[config.mk]
export PLATFORM = ihp-sg13g2
export DESIGN_NAME = branch_resolve_queue
export DESIGN_NICKNAME = d
export VERILOG_FILES = /design/src/rtl/branch_pkg.sv /design/src/rtl/brq_ptr.sv /design/src/rtl/branch_resolve_queue.sv
export SDC_FILE = /design/constraint.sdc
export NUM_CORES = 1
export LEC_CHECK = 0
export ABC_AREA = 1
export BUFFER_PORTS_ARGS = -buffer_cell sg13g2_buf_2
export CAP_MARGIN = 20
export CORE_MARGIN = 22
export CORE_UTILIZATION = 59
export CTS_BUF_LIST = sg13g2_buf_4
export CTS_CLUSTER_SIZE = 6
export DETAILED_ROUTE_END_ITERATION = 10
export GPL_TIMING_DRIVEN = 0
export PLACE_DENSITY = 0.87
export SLEW_MARGIN = 20
export SYNTH_ARGS = -nofsm -noshare
export SYNTH_HDL_FRONTEND = slang
export SYNTH_SLANG_ARGS = --single-unit
[constraint.sdc]
create_clock -name clock -period 2.7 [get_ports clock]
set_clock_uncertainty 0.05 [all_clocks]
set_input_delay 0.27 -clock clock [delete_from_list [all_inputs] [get_ports clock]]
set_output_delay 0.27 -clock clock [all_outputs]
set_load 0.01 [all_outputs]
[src/rtl/branch_pkg.sv]
// Shared definitions for the branch resolve queue: default widths, entry field
// widths (entry layout {pc, predict, target}), PC step and statistics sizing.
package branch_pkg;

   localparam int unsigned BRQ_DEPTH = 4;
   localparam int unsigned BRQ_PC_W  = 32;
   localparam int unsigned PREDICT_W = 1;
   localparam int unsigned PC_STEP   = 4;
   localparam int unsigned STAT_W    = 16;
   localparam logic [STAT_W-1:0] STAT_MAX = '1;

   // Packed width of one {pc, predict, target} entry for a given PC width.
   function automatic int unsigned entry_w(input int unsigned pc_w);
      return 2 * pc_w + PREDICT_W;
   endfunction

endpackage

[src/rtl/brq_ptr.sv]
// Wrap-around head/tail/occupancy tracker for the branch resolve queue.
// clear discards every entry and restarts the queue just past the current head.
module brq_ptr #(
   parameter int unsigned DEPTH = 4
) (
   input  logic                       clock,
   input  logic                       reset,
   input  logic                       push,
   input  logic                       pop,
   input  logic                       clear,
   output logic [$clog2(DEPTH)-1:0]   head,
   output logic [$clog2(DEPTH)-1:0]   tail,
   output logic [$clog2(DEPTH):0]     count
);

   localparam int unsigned AW = $clog2(DEPTH);
   localparam int unsigned CW = AW + 1;

   logic [AW-1:0] head_inc;

   assign head_inc = head + AW'(1);

   always_ff @(posedge clock or posedge reset) begin
      if (reset) begin
         head  <= '0;
         tail  <= '0;
         count <= '0;
      end else if (clear) begin
         head  <= head_inc;
         tail  <= head_inc;
         count <= '0;
      end else begin
         if (push) tail <= tail + AW'(1);
         if (pop)  head <= head_inc;
         unique case ({push, pop})
            2'b10:   count <= count + CW'(1);
            2'b01:   count <= count - CW'(1);
            default: count <= count;
         endcase
      end
   end

endmodule

[src/rtl/branch_resolve_queue.sv]
// In-order queue of predicted branches; resolves the oldest, updates the predictor
// and flushes on mispredict. Optional statistics counters: define BRQ_STATS_EN.
module branch_resolve_queue
   import branch_pkg::*;
#(
   parameter int unsigned DEPTH = BRQ_DEPTH,
   parameter int unsigned PC_W  = BRQ_PC_W
) (
   input  logic                    clock,
   input  logic                    reset,
   input  logic                    enq_valid,
   input  logic [PC_W-1:0]         enq_pc,
   input  logic                    enq_predict,
   input  logic [PC_W-1:0]         enq_target,
   output logic                    enq_ready,
   input  logic                    res_valid,
   input  logic                    res_taken,
   input  logic [PC_W-1:0]         res_target,
   output logic                    upd_write,
   output logic [PC_W-1:0]         upd_pc,
   output logic                    upd_result,
   output logic [PC_W-1:0]         upd_address,
   output logic                    flush,
   output logic [PC_W-1:0]         redirect_pc,
   output logic [$clog2(DEPTH):0]  count,
   output logic                    underflow,
   output logic [STAT_W-1:0]       stat_resolved,
   output logic [STAT_W-1:0]       stat_mispredict
);

   localparam int unsigned AW      = $clog2(DEPTH);
   localparam int unsigned CW      = AW + 1;
   localparam int unsigned ENTRY_W = entry_w(PC_W);

   typedef struct packed {
      logic [PC_W-1:0] pc;
      logic            predict;
      logic [PC_W-1:0] target;
   } brq_entry_t;

   logic [ENTRY_W-1:0] mem [DEPTH];
   brq_entry_t         head_e;
   brq_entry_t         new_e;
   logic [AW-1:0]      head;
   logic [AW-1:0]      tail;
   logic [CW-1:0]      occ;
   logic               empty;
   logic               enq_fire;
   logic               res_fire;
   logic               mispredict;
   logic               flush_fire;

   assign empty     = (occ == '0);
   assign enq_ready = (occ != CW'(DEPTH));
   assign enq_fire  = enq_valid & enq_ready;
   assign res_fire  = res_valid & ~empty;
   assign head_e    = brq_entry_t'(mem[head]);
   assign count     = occ;

   always_comb begin
      new_e         = '0;
      new_e.pc      = enq_pc;
      new_e.predict = enq_predict;
      new_e.target  = enq_target;
   end

   always_comb begin
      mispredict = (res_taken != head_e.predict)
                 | (res_taken & head_e.predict & (res_target != head_e.target));
   end

   assign flush_fire = res_fire & mispredict;

   // A same-cycle enqueue during a flush is wrong-path and is not allowed to land.
   brq_ptr #(.DEPTH(DEPTH)) u_ptr (
      .clock (clock),
      .reset (reset),
      .push  (enq_fire & ~flush_fire),
      .pop   (res_fire),
      .clear (flush_fire),
      .head  (head),
      .tail  (tail),
      .count (occ)
   );

   always_ff @(posedge clock) begin
      if (enq_fire & ~flush_fire) mem[tail] <= new_e;
   end

   always_ff @(posedge clock or posedge reset) begin
      if (reset) begin
         upd_write   <= 1'b0;
         upd_pc      <= '0;
         upd_result  <= 1'b0;
         upd_address <= '0;
         flush       <= 1'b0;
         redirect_pc <= '0;
         underflow   <= 1'b0;
      end else begin
         upd_write <= res_fire;
         flush     <= flush_fire;
         if (res_fire) begin
            upd_pc      <= head_e.pc;
            upd_result  <= res_taken;
            upd_address <= res_target;
         end
         if (flush_fire) begin
            redirect_pc <= res_taken ? res_target : head_e.pc + PC_W'(PC_STEP);
         end
         if (res_valid & empty) underflow <= 1'b1;
      end
   end

`ifdef BRQ_STATS_EN
   logic [STAT_W-1:0] resolved_q;
   logic [STAT_W-1:0] mispredict_q;

   always_ff @(posedge clock or posedge reset) begin
      if (reset) begin
         resolved_q   <= '0;
         mispredict_q <= '0;
      end else begin
         if (res_fire && resolved_q != STAT_MAX)     resolved_q   <= resolved_q + STAT_W'(1);
         if (flush_fire && mispredict_q != STAT_MAX) mispredict_q <= mispredict_q + STAT_W'(1);
      end
   end

   assign stat_resolved   = resolved_q;
   assign stat_mispredict = mispredict_q;
`else
   assign stat_resolved   = '0;
   assign stat_mispredict = '0;
`endif

endmodule

; ---- Word level (Yosys, flattened, before mapping)
; Memories as Yosys holds them, arrays and structs flattened.
; Index checks and enable logic that the tools add are counted.
[word_totals]
register_bits = 107
ram_bits = 260
inputBits = 102
output_inout_bits = 136
memories = 1
[classes]
addsub = 5
n_eq_ne = 5
mux = 9
n_bitwise = 10
n_reduce_logical = 4
[mem_list]
columns = memory, depth, width, read_ports, rd_ports_with_merged_regs, write_ports, line
row1 = mem, 4, 65, 1, 0, 1, branch_resolve_queue.sv:41  ; logic [ENTRY_W-1:0] mem [DEPTH];
[op_table]
columns = operator, count
row1 = 32-bit by 3-bit adder with 32-bit output (second input constant), 1
row2 = 32-bit 2-to-1 mux, 1
row3 = 32-bit != test, 1
row4 = 2-bit 2-to-1 mux, 4
row5 = 1-bit AND, 7
row6 = 3-bit one-hot mux with 2 select lines, 1
row7 = 2-bit by 1-bit adder with 2-bit output (second input constant), 2
row8 = 2-bit nonzero test, 2
row9 = 3-bit by 1-bit adder with 3-bit output (second input constant), 1
row10 = 3-bit logical NOT, 1
row11 = 3-bit 2-to-1 mux, 1
row12 = 3-bit != test (second input constant), 1
row13 = 3-bit nonzero test, 1
row14 = 3-bit by 1-bit subtractor with 3-bit output (second input constant), 1
row15 = 2-bit by 1-bit equality test with 1-bit output (second input constant), 1
row16 = 2-bit equality test (second input constant), 1
row17 = 1-bit 2-to-1 mux, 2
row18 = 1-bit NOT, 2
row19 = 1-bit != test, 1
row20 = 1-bit bitwise OR, 1

; ---- Depth between registers and ports, before layout
; Gate-level depths: netlist of the first run.
; An unclocked memory read counts as a cell.
[logic_depth]
depth_word = 10
mapped_depth = 24

; ---- Modules after synthesis
; From an unflattened synthesis of the first run, not the netlist that was laid out.
[unflattened]
cells_unflattened = 2014
hier_area_um2 = 31731.6
[modules_own_cells]
columns = module, instances, cells_per_inst, area_each_um2, seq_area_each_um2
row1 = branch_resolve_queue, 1, 1963, 30993.2, 17636.0
row2 = brq_ptr, 1, 51, 738.4, 342.9

; ---- Least setup slack after synthesis of the first run
; OpenSTA, ideal clock, no wires.
[synth_path]
path_type = register -> register
startpoint = register u_ptr.head[0]
endpoint = memory mem[2][10] in the netlist's numbering
setup_time_ps = 130
t_arrival_ps = 2240
required_ps = 2520
setup_slack_ps = 280
path_stages_with_launch = 22
path_buffers = 8
period_less_slack_ps = 2420
path_cell_list = dfrbpq_1 inv_4 buf_2 buf_2 buf_2 o21ai_1 o21ai_1 xnor2_1 nor4_1 nand3_1 nor4_1 nand3b_1 nand2_1 buf_2 inv_1 nor2b_1 buf_2 nand3_1 buf_1 buf_2 buf_1 o21ai_1
[synth_via]
elab_chain_len = 9
[synth_lines]
columns = element, line
row1 = start: declaration, brq_ptr.sv:11  ; output logic [$clog2(DEPTH)-1:0] head,
row2 = start signal: assignment, brq_ptr.sv:29  ; head <= head_inc;
row3 = start signal: assignment, brq_ptr.sv:34  ; if (pop) head <= head_inc;
row4 = memory read 4 x 65 bit (*), --
row5 = 32-bit != test or 1-bit AND (tied branches), branch_resolve_queue.sv:69  ; | (res_taken & head_e.predict & (res_target != head_e.target));
row6 = 1-bit AND, branch_resolve_queue.sv:69
row7 = 1-bit bitwise OR (*), branch_resolve_queue.sv:69
row8 = 1-bit AND (*), branch_resolve_queue.sv:72  ; assign flush_fire = res_fire & mispredict;
row9 = net flush_fire, branch_resolve_queue.sv:51  ; logic flush_fire;
row10 = 1-bit NOT (*), branch_resolve_queue.sv:87  ; if (enq_fire & ~flush_fire) mem[tail] <= new_e;
row11 = 1-bit AND (*), branch_resolve_queue.sv:87
row12 = 1-bit 2-to-1 mux (*), branch_resolve_queue.sv:87
row13 = 1-bit 2-to-1 mux (not written as such) (*), branch_resolve_queue.sv:87
row14 = end: declaration, branch_resolve_queue.sv:41
; The timed path passes the listed nets; every way through them passes the cells marked *.

; ---- Worst setup path in the final report of the first run
[layout_path]
startpoint = register u_ptr.head[0]
endpoint = register redirect_pc[27]
[layout_via]
elab_chain_len = 5
[layout_lines]
columns = element, line
row1 = memory read 4 x 65 bit (*), --
row2 = branches (longest 4 deep; another with 32-bit by 3-bit adder with 32-bit output), --
row3 = end signal: assignment, branch_resolve_queue.sv:108  ; redirect_pc <= res_taken ? res_target : head_e.pc + PC_W'(PC_STEP);
row4 = end: declaration, branch_resolve_queue.sv:24  ; output logic [PC_W-1:0] redirect_pc,
; Mark *: on every way between the ends.
; A chain may end at the register's enable or synchronous reset.

==> results of run 1 <==
routing by layer:
metal	GRT usage [%]	wire [microns]	vias to the layer above	share of wire, %
Metal5	0.726	4970	-	3.2
Metal4	10.8	39700	722	26
Metal3	29.1	55800	3907	36
Metal2	48.5	52700	10626	34
Metal1	-	-	8388	-
registers in the layout, summed over array words and instances (netlist names):
name / flops
mem: 260
redirect_pc: 32
upd_address: 32
upd_pc: 32
u_ptr.count: 3
u_ptr.head: 2
u_ptr.tail: 2
flush: 1
underflow: 1
upd_result: 1
upd_write: 1
placed cells by master (no fill, tap or decap), types with 2 or more instances in the layout:
cell type      count
o21ai_1          448
buf_2            243
inv_4              2
nor2b_1            2
nand2_2           76
a21oi_2           11
inv_1            236
nand2_1          288
inv_2              2
a21o_1             8
a22oi_1           18
buf_4            119
nor3_1             7
mux2_1            17
nor2_1            85
tielo             32
xnor2_1           23
nor2b_2            2
dfrbpq_1         365
buf_16           123
a21oi_1          153
nand2b_1          34
nand3b_1           7
nor4_2             6
nand3_1           27
tiehi            260
nor3_2             6
dlygate4sd3_1     67
nor2_2             4
and2_1             4
nand4_1            5
buf_1            187
dfrbpq_2           2
xor2_1             7
buf_8             77
power breakdown:
part | switching, mW | total, mW | internal, mW
sequential | 1.44 | 12.2 | 10.7
clock | 1.78 | 3.13 | 1.35
combinational | 7.45 | 12.7 | 5.20
total | 10.7 | 28.0 | 17.3
path summary, 6_finish.rpt:
kind	start	end	slack (ns)	depth (start not counted)
worst max register to register	u_ptr.head[0]	redirect_pc[27]	-0.80	24
min in group asynchronous	reset	upd_address[15]	0.32	3
worst min register to register	mem[3][59]	mem[3][59]	0.25	2
worst max-delay path	u_ptr.head[0]	redirect_pc[27]	-0.80	24
worst min-delay path	res_target[1]	upd_address[1]	0.03	3
max in group asynchronous	reset	redirect_pc[21]	1.40	6
repair_timing:
item	in CTS	in global routing
hold buffers	30	37
pin swaps	65	67
hold endpoints to repair	81	87
setup buffers	86	71
setup endpoints to repair	316	300
resized for setup	618	160
cell type report:
cell class	count	share of cell area, %
sequential	367	38.6
multi-input combinational	1241	24.3
timing repair buffer	562	19.5
buffer	157	7.08
tie	292	4.55
clock buffer	97	3.02
inverter	220	2.69
clock inverter	22	0.261
per-stage QoR:
stage / TNS, ns / hold WS (ns)
2_1_floorplan: 0 / 0.216
3_3_place_gp: -279.57 / 0.224
3_5_place_dp: -570.73 / 0.226
4_1_cts: -37.03 / 0.00222
5_1_grt: -191.50 / -0.0224
6_report: -187.92 / 0.0271
worst max-delay path, stage by stage, from the launching register on:
cell and delay (ns):
dfrbpq_2 0.27, buf_16 0.11, buf_16 0.07, buf_2 0.13
nor2_1 0.07, nor3_1 0.21, nor2_2 0.12, nor3_2 0.17
nand4_1 0.17, buf_2 0.13, nor3_2 0.13, nand4_1 0.17
buf_4 0.13, nor3_2 0.09, nand3_1 0.11, buf_4 0.11
nor3_2 0.13, buf_1 0.12, nand3_1 0.16, buf_1 0.14
buf_1 0.08, buf_1 0.10, nand2_1 0.06, nand3_1 0.16
a22oi_1 0.15
cells by family after synthesis:
family	share of synthesized area, %
AO/OA/AOI/OAI	18.6
buffers and inverters	8.22
multiplexers	0.978
XOR/XNOR	1.38
AND/OR/NAND/NOR	13.7
other	0.0460
flip-flops	57.0
==> impl_metrics.csv, run 1 <==
group,metric,value,unit
floorplan,initial_core_util,60.2,%
floorplan,core-area,0.0524,sq mm
worst_setup_path,cp.arrival,3.79,ns
grt,grt_use_total,21.5,%
clock_tree,cts_tree,"built",
logic_synthesis,avgSynthCellArea,15.8,sq um
status,status,"complete, but fails checks",
logic_synthesis,ys_types,34,
pwr,leakage,941,nW
finish,postLayoutCoreUtil,89.0,%
drt,dr.first_iter.drc_count,4135,
finish,final_layout_size_suffix_gt1_share,22.8,%
logic_synthesis,synth.most_common_cell,"o21ai_1",
finish,antenna_cells,0,
floorplan,die_h,275,microns
clock_tree,clk_pin_slew_worst_paths,0.07,ns
clock_tree,insertion_delay,0.50,ns
sta,slew_headroom,81.8,%
finish,final-seq-area,0.0180,sq mm
logic_synthesis,synth_flop_cell,"dfrbpq_1",
sta,slew_violations,0,
placed_design,preCtsSetupSlack,-2.20,ns
status,violations,"max-fanout violations, negative setup slack",
finish,multi_input_area,0.0113,sq mm
logic_synthesis,yosysTopAreaCellShare,57.0,%
sta,fin_crit_sh,130,%
grt,grt-ovfl-total,0,
floorplan,dieArea,0.0757,sq mm
drt,drt-wirelength-per-cell,51.8,microns
placed_design,place_area,0.0365,sq mm
placed_design,place_congestion,0.568,
floorplan,die_w,275,microns
grt,grt_antenna_before_repair,0,
logic_synthesis,yosys-top-cells-count,"o21ai_1 (448), dfrbpq_1 (367), nand2_1 (357), inv_1 (218), a21oi_1 (163)",
sta,worstMarginPinSlew,0.455,ns
pwr,vdd_drop_max,0.0108,V
logic_synthesis,synth_seq_area_share,57.0,%
worst_setup_path,required,2.99,ns
logic_synthesis,synthTopCellsByArea,"dfrbpq_1 (57%), o21ai_1 (13%), nand2_1 (8.2%), a21oi_1 (4.7%), inv_1 (3.8%)",
drt,totalWireLength,153000,microns
placed_design,dp_hpwl,73000,microns
clock_tree,cts_num_sinks,367,
finish,finalNonFillerCells,2958,
drt,drcViolationCount,0,
floorplan,num_rows,60,
finish,fillCellCount,1074,
pwr,total_power,28.0,mW
placed_design,place_inst,2634,
sta,rsz0062_at_grt,"yes",
floorplan,n_tap_cell,0,
worst_setup_path,cp-end-kind,"flip-flop",
clock_tree,cts_buffers,82,
drt,detail-route-antenna-nets,0,
sta,fmax,0.285,GHz
finish,fin_nets,3025,
logic_synthesis,yosys_warnings,1,
drt,dr.pass1.iters,6,
floorplan,io_pins,238,
worst_setup_path,critPathKind,"reg -> reg",
grt,grt_pass1_wl,179000,microns
worst_setup_path,cp_max_fo,7,
clock_tree,cts_max_level,4,
worst_setup_path,critPathLaunchType,"flip-flop",
grt,grt_max_degree,17,
sta,setup_slack,-0.805,ns
sta,setup_viol,301,
logic_synthesis,syn-cell-area,0.0315,sq mm
sta,hold_violations,0,
sta,min_period,3.50,ns
finish,area_growth_syn_to_layout,47.8,%
finish,final_area,0.0466,sq mm
logic_synthesis,syn_inst,1995,
placed_design,port_buffers,204,
hold_path,hp-class,"in -> reg",
job,maxCapViolations,0,
drt,routed_via_density,7.99,
sta,drv_fanout,1,
clock_tree,clock_path_buffers,3,
logic_synthesis,synth_top_area_cell,"dfrbpq_1",
grt,grt_pass1_vias,20020,
logic_synthesis,ys_ff_latch,367,
drt,vias,23643,
pwr,p_per_area,600,mW/mm^2
clock_tree,cts-root-buf,"buf_4",
Power figures use the tool's default switching activity.
==> run 2, diff against run 1 <==
--- a/config.mk
+++ b/config.mk
@@ -10,10 +10,10 @@
 export CAP_MARGIN = 20
 export CORE_MARGIN = 22
-export CORE_UTILIZATION = 59
+export CORE_UTILIZATION = 57
 export CTS_BUF_LIST = sg13g2_buf_4
 export CTS_CLUSTER_SIZE = 6
 export DETAILED_ROUTE_END_ITERATION = 10
 export GPL_TIMING_DRIVEN = 0
-export PLACE_DENSITY = 0.87
+export PLACE_DENSITY = 0.84
 export SLEW_MARGIN = 20
 export SYNTH_ARGS = -nofsm -noshare
--- a/constraint.sdc
+++ b/constraint.sdc
@@ -3,3 +3,3 @@
 set_input_delay 0.27 -clock clock [delete_from_list [all_inputs] [get_ports clock]]
 set_output_delay 0.27 -clock clock [all_outputs]
-set_load 0.01 [all_outputs]
+set_load 0.005 [all_outputs]
==> run 2 against run 1 <==
Compared with the run above:
- the run still ends with max-fanout violations, negative setup slack unresolved
- final cell count shrank 3.2%
- hold slack lost 0.0078 ns
- non-clock buffer count shrank 73
- combinational power shrank 6%
- die area grew 2.9%
- via count shrank 7.4%
- first-iteration DRC count shrank 11%
- clock power shrank 13%
- maximum frequency grew 5.6%
- critical path type unchanged
- largest power group is now sequential cells
==> impl_metrics.csv, run 2 (same netlist as run 1, synthesis figures left out) <==
group,metric,value,unit
grt,grt_pass1_wl,165000,microns
placed_design,port_buffers,204,
worst_setup_path,cp_max_fo,8,
finish,fin_nets,2951,
sta,fin_crit_sh,123,%
sta,worstMarginPinSlew,0.416,ns
sta,min_period,3.32,ns
drt,routed_via_density,7.64,
drt,wl_metal4,33700,microns
worst_setup_path,cp_slowest_stage_delay,0.32,ns
status,status,"complete, but fails checks",
sta,slew_headroom,83.4,%
pwr,p_per_area,590,mW/mm^2
clock_tree,cts_num_sinks,367,
drt,dr.pass1.iters,6,
worst_setup_path,required,2.93,ns
placed_design,place_congestion,0.539,
sta,hold_violations,0,
floorplan,num_rows,62,
sta,rsz0062_at_grt,"yes",
finish,largest_register_ffs,260,
clock_tree,clock_path_buffers,3,
worst_setup_path,slowest_stage,"o21ai_1",
finish,area_growth_syn_to_layout,43.6,%
job,maxCapViolations,0,
placed_design,preCtsSetupSlack,-2.24,ns
hold_path,hp-class,"in -> reg",
floorplan,dieArea,0.0779,sq mm
clock_tree,cts_max_level,4,
grt,grt_use_total,19.3,%
drt,wl_metal3,50500,microns
pwr,total_power,26.7,mW
sta,setup_slack,-0.619,ns
floorplan,io_pins,238,
clock_tree,clk_pin_slew_worst_paths,0.06,ns
finish,finalNonFillerCells,2864,
worst_setup_path,r2r-end,"mem[1][42]",
sta,slew_violations,0,
worst_setup_path,r2r_cells,26,
clock_tree,insertion_delay,0.47,ns
grt,grt_antenna_before_repair,0,
finish,final_layout_size_suffix_gt1_share,22.7,%
placed_design,place_inst,2632,
worst_setup_path,crit_path_start,"u_ptr.head[0]",
floorplan,core-area,0.0550,sq mm
pwr,vdd_drop_max,0.0195,V
pwr,leakage,1150,nW
sta,holdWs,0.0193,ns
drt,vias,21885,
floorplan,die_w,279,microns
drt,drt-wirelength-per-cell,48.3,microns
finish,final_common_cell,"o21ai_1",
worst_setup_path,cp.arrival,3.55,ns
finish,antenna_cells,0,
status,violations,"max-fanout violations, negative setup slack",
finish,mostFrequentLayoutCells,"o21ai_1 (448), dfrbpq_1 (365), nand2_1 (295)",
floorplan,initial_core_util,57.3,%
worst_setup_path,rr_startpoint,"u_ptr.head[0]",
worst_setup_path,cp-end-kind,"flip-flop",
clock_tree,cts_tree,"built",
clock_tree,cts-root-buf,"buf_4",
finish,fillCellCount,1454,
drt,totalWireLength,138000,microns
worst_setup_path,critPathKind,"reg -> reg",
finish,regMostFlops,"mem",
worst_setup_path,critPathLaunchType,"flip-flop",
worst_setup_path,rrSetupSlack,-0.62,ns
worst_setup_path,crit_end,"mem[1][42]",
sta,setup_viol,298,
sta,finalSetupTns,-138.86,ns
grt,grt_pass1_vias,19165,
floorplan,n_tap_cell,0,
grt,grt_max_degree,17,
sta,drv_fanout,1,
drt,dr.first_iter.drc_count,3695,
worst_setup_path,crit_top_cell,"buf_16",
drt,detail-route-antenna-nets,0,
drt,drcViolationCount,0,
grt,grt-ovfl-total,0,
placed_design,dp_hpwl,72700,microns
sta,fmax,0.301,GHz
floorplan,die_h,279,microns
drt,drt-metal2-wl,51400,microns
clock_tree,cts_buffers,81,
==> run 2: cell types whose count changed in the layout (fill, tap and decap cells not counted), sizes merged <==
cell         change
inv              -5
dlygate4sd3     -44
buf             -45
==> run 2: metal layers <==
layer   share of wire [%]  GRT usage [%]  vias to the layer above
Metal1                  -              -                     8227
Metal3                 37           26.7                     3249
Metal4                 24           8.48                      366
Metal5                1.9          0.439                        -
Metal2                 37           44.3                    10043
==> run 2: power breakdown <==
| group | internal [mW] | total [mW] | switching [mW] |
|---|---|---|---|
| combinational | 5.09 | 12.0 | 6.87 |
| clock | 1.13 | 2.72 | 1.59 |
| sequential | 10.7 | 12.0 | 1.28 |
==> run 2: worst min-delay path by stage <==
stage / from / to / slack, ns / depth (start not counted)
2_1_floorplan: mem[1][36] / mem[1][36] / 0.22 / 2
3_3_place_gp: underflow / underflow / 0.22 / 1
3_5_place_dp: mem[2][35] / mem[2][35] / 0.23 / 2
4_1_cts: enq_target[22] / mem[2][22] / 0.004 / 3
5_1_grt: enq_pc[21] / mem[0][54] / -0.02 / 3
6_report: res_target[27] / redirect_pc[27] / 0.02 / 3
==> run 2: area by class of cell <==
class,instances,area [sq um],area share (%)
Tie cell,292,2120,4.68
Multi-Input combinational cell,1241,11300,25.0
Sequential cell,367,18000,39.7
Timing Repair Buffer,484,8020,17.7
Clock inverter,17,92.5,0.204
Buffer,162,3310,7.31
Clock buffer,81,1180,2.60
Inverter,220,1260,2.77
==> run 2: critical path: cells and delay by family, from the launching register on <==
family                 cells  cell delay, ns
AO/OA/AOI/OAI              3            0.77
buffers and inverters     16            1.27
flip-flops                 1            0.23
AND/OR/NAND/NOR            7            0.80
==> run 2: metrics by stage <==
step | cell area, sq um | util, %
after floorplan | 33600 | -
after CTS | 43200 | 78.5
final | 45300 | 82.3
after detailed placement | 36500 | 66.4
after global routing | 45300 | 82.3
after global placement | 35500 | 64.5
==> run 2: timing repair <==
item	in CTS	in global routing
endpoints found under the hold margin	5	50
pin swaps	54	80
setup buffers	75	57
resized for setup	592	165
setup endpoints to repair	316	297
hold buffers	3	20
==> run 3, diff against run 2 <==
Settings changed: ABC_CLOCK_PERIOD_IN_PS set to 2700, SETUP_SLACK_MARGIN set to 0.3.
==> run 3 against run 2 <==
Compared with the run above:
- the run still ends with max-fanout violations, negative setup slack unresolved
- cell area up 2.7%
- total power is 1.3% higher
- die area unchanged
- critical path type unchanged
- non-clock buffer count is 51 higher
- global-route usage fell by 0.26 points
==> impl_metrics.csv, run 3 (same netlist as run 1, synthesis figures left out) <==
group,metric,value,unit
status,status,"complete, but fails checks",
status,violations,"max-fanout violations, negative setup slack",
grt,grt-ovfl-total,0,
sta,worstMarginPinSlew,0.468,ns
sta,fmax,0.264,GHz
sta,min_period,3.78,ns
grt,grt_pass1_vias,18955,
floorplan,core-area,0.0550,sq mm
grt,grt_antenna_before_repair,0,
finish,final_layout_size_suffix_gt1_share,23.6,%
worst_setup_path,cp_slowest_stage_delay,0.25,ns
worst_setup_path,path_cells,"buf_8 -> inv_8 -> buf_1 -> nand2b_1 -> nand3_1 -> nand2_2 -> nand2_2 -> nor3_2 -> nand4_1 -> buf_2 -> nor3_2 -> nand4_1 -> buf_4 -> nor3_2 -> nand3_1 -> buf_1 -> nor3_2 -> nand3_1 -> nor3_2 -> nand2_2 -> nand2_1 -> nand3_1 -> nand2_1 -> nand2_2",
clock_tree,cts_max_level,4,
finish,finalNonFillerCells,2915,
drt,drcViolationCount,0,
placed_design,dp_hpwl,71900,microns
clock_tree,clk_pin_slew_worst_paths,0.06,ns
worst_setup_path,cp.arrival,4.06,ns
worst_setup_path,crit_cells,24,
grt,grt_use_total,19.0,%
worst_setup_path,path_buf_inv,6,
worst_setup_path,rr_startpoint,"u_ptr.head[0]",
sta,fin_crit_sh,140,%
finish,fillCellCount,1272,
finish,regMostFlops,"mem",
worst_setup_path,r2r-end,"redirect_pc[31]",
sta,rsz0062_at_grt,"yes",
drt,dr.pass1.iters,6,
worst_setup_path,cp-end-kind,"flip-flop",
sta,setup_slack,-1.08,ns
sta,setup_viol,297,
worst_setup_path,cp_top_family,"simple AND/OR/NAND/NOR gates",
placed_design,port_buffers,204,
worst_setup_path,rrSetupSlack,-1.08,ns
drt,vias,22429,
finish,largest_register_ffs,260,
worst_setup_path,critPathKind,"reg -> reg",
worst_setup_path,critPathLaunchType,"flip-flop",
finish,multi_input_area,0.0114,sq mm
clock_tree,insertion_delay,0.47,ns
worst_setup_path,required,2.98,ns
floorplan,initial_core_util,57.3,%
finish,postLayoutCoreUtil,84.5,%
clock_tree,cts-root-buf,"buf_4",
hold_path,hp-class,"in -> reg",
drt,detail-route-antenna-nets,0,
grt,grt_max_degree,17,
grt,grt_pass1_wl,163000,microns
clock_tree,cts_num_sinks,367,
floorplan,die_w,279,microns
sta,slew_headroom,81.3,%
finish,mostFrequentLayoutCells,"o21ai_1 (448), dfrbpq_1 (365), tiehi (260)",
finish,antenna_cells,0,
worst_setup_path,r2r_cells,24,
finish,final_common_cell,"o21ai_1",
sta,drv_fanout,1,
clock_tree,clock_path_buffers,3,
drt,dr.first_iter.drc_count,3903,
worst_setup_path,cp_max_fo,7,
drt,drt-wirelength-per-cell,49.0,microns
finish,area_growth_syn_to_layout,47.4,%
floorplan,io_pins,238,
floorplan,num_rows,62,
finish,final-seq-area,0.0180,sq mm
hold_path,hold_path_startpoint,"enq_target[7]",
sta,hold_violations,0,
floorplan,dieArea,0.0779,sq mm
drt,totalWireLength,143000,microns
placed_design,place_congestion,0.542,
drt,routed_via_density,7.69,
pwr,leakage,1120,nW
job,maxCapViolations,0,
placed_design,place_inst,2633,
pwr,p_per_area,582,mW/mm^2
worst_setup_path,crit_path_start,"u_ptr.head[0]",
floorplan,n_tap_cell,0,
pwr,vdd_drop_max,0.0149,V
worst_setup_path,crit_end,"redirect_pc[31]",
floorplan,die_h,279,microns
clock_tree,cts_tree,"built",
worst_setup_path,slowest_stage,"nand3_1",
clock_tree,cts_buffers,81,
sta,slew_violations,0,
finish,fin_nets,3002,
worst_setup_path,crit_top_cell,"nor3_2",
==> run 3: power by group <==
part | switching (mW) | internal, mW
Combinational | 6.95 | 5.24
Sequential | 1.36 | 10.7
Clock | 1.64 | 1.13
Total | 9.94 | 17.1
==> run 3: tightest hold or removal path, stage by stage <==
cell     delay, ns
buf_2         0.06
inv_1         0.09
o21ai_1       0.09
==> run 3: final cells by class <==
type | instances | share of cell area [%]
sequential | 367 | 38.7
multi-input combinational | 1241 | 24.5
timing repair buffer | 532 | 19.3
buffer | 165 | 7.55
tie | 292 | 4.56
inverter | 220 | 2.70
clock buffer | 81 | 2.53
clock inverter | 17 | 0.199
==> run 3: worst min-delay path by stage <==
stage	endpoint	slack, ns	cells past startpoint
after floorplan	mem[1][36]	0.22	2
after global placement	underflow	0.22	1
after detailed placement	underflow	0.23	1
after CTS	mem[2][23]	0.001	3
after global routing	mem[3][36]	-0.005	3
final	mem[2][7]	0.05	3
==> run 3: metal layers <==
metal	vias up	global-route usage (%)	routed length (microns)	share of wire, %
Metal2	10356	43.6	52800	37
Metal1	8326	-	-	-
Metal4	397	9.06	35300	25
Metal3	3350	25.8	51700	36
Metal5	-	0.479	3190	2.2
==> run 3: per-stage QoR <==
stage	power, mW	instance area, sq um	setup WS [ns]	hold WS (ns)	TNS [ns]
global route	27.3	46500	-1.05	-0.00511	-245.85
finish	27.1	46500	-1.08	0.0468	-235.53
detailed placement	18.6	36500	-2.18	0.227	-566.44
global placement	17.9	35500	-0.903	0.225	-263.48
CTS	23.3	43100	-0.308	0.00147	-66.53
floorplan	15.5	33700	0.280	0.216	0
==> run 3: repair_timing <==
item | 4_1_cts | 5_1_grt
setup buffers | 69 | 67
hold endpoints to repair | 5 | 116
pin swaps | 54 | 51
hold buffers | 4 | 44
setup endpoints to repair | 321 | 305
gates resized for setup | 575 | 199
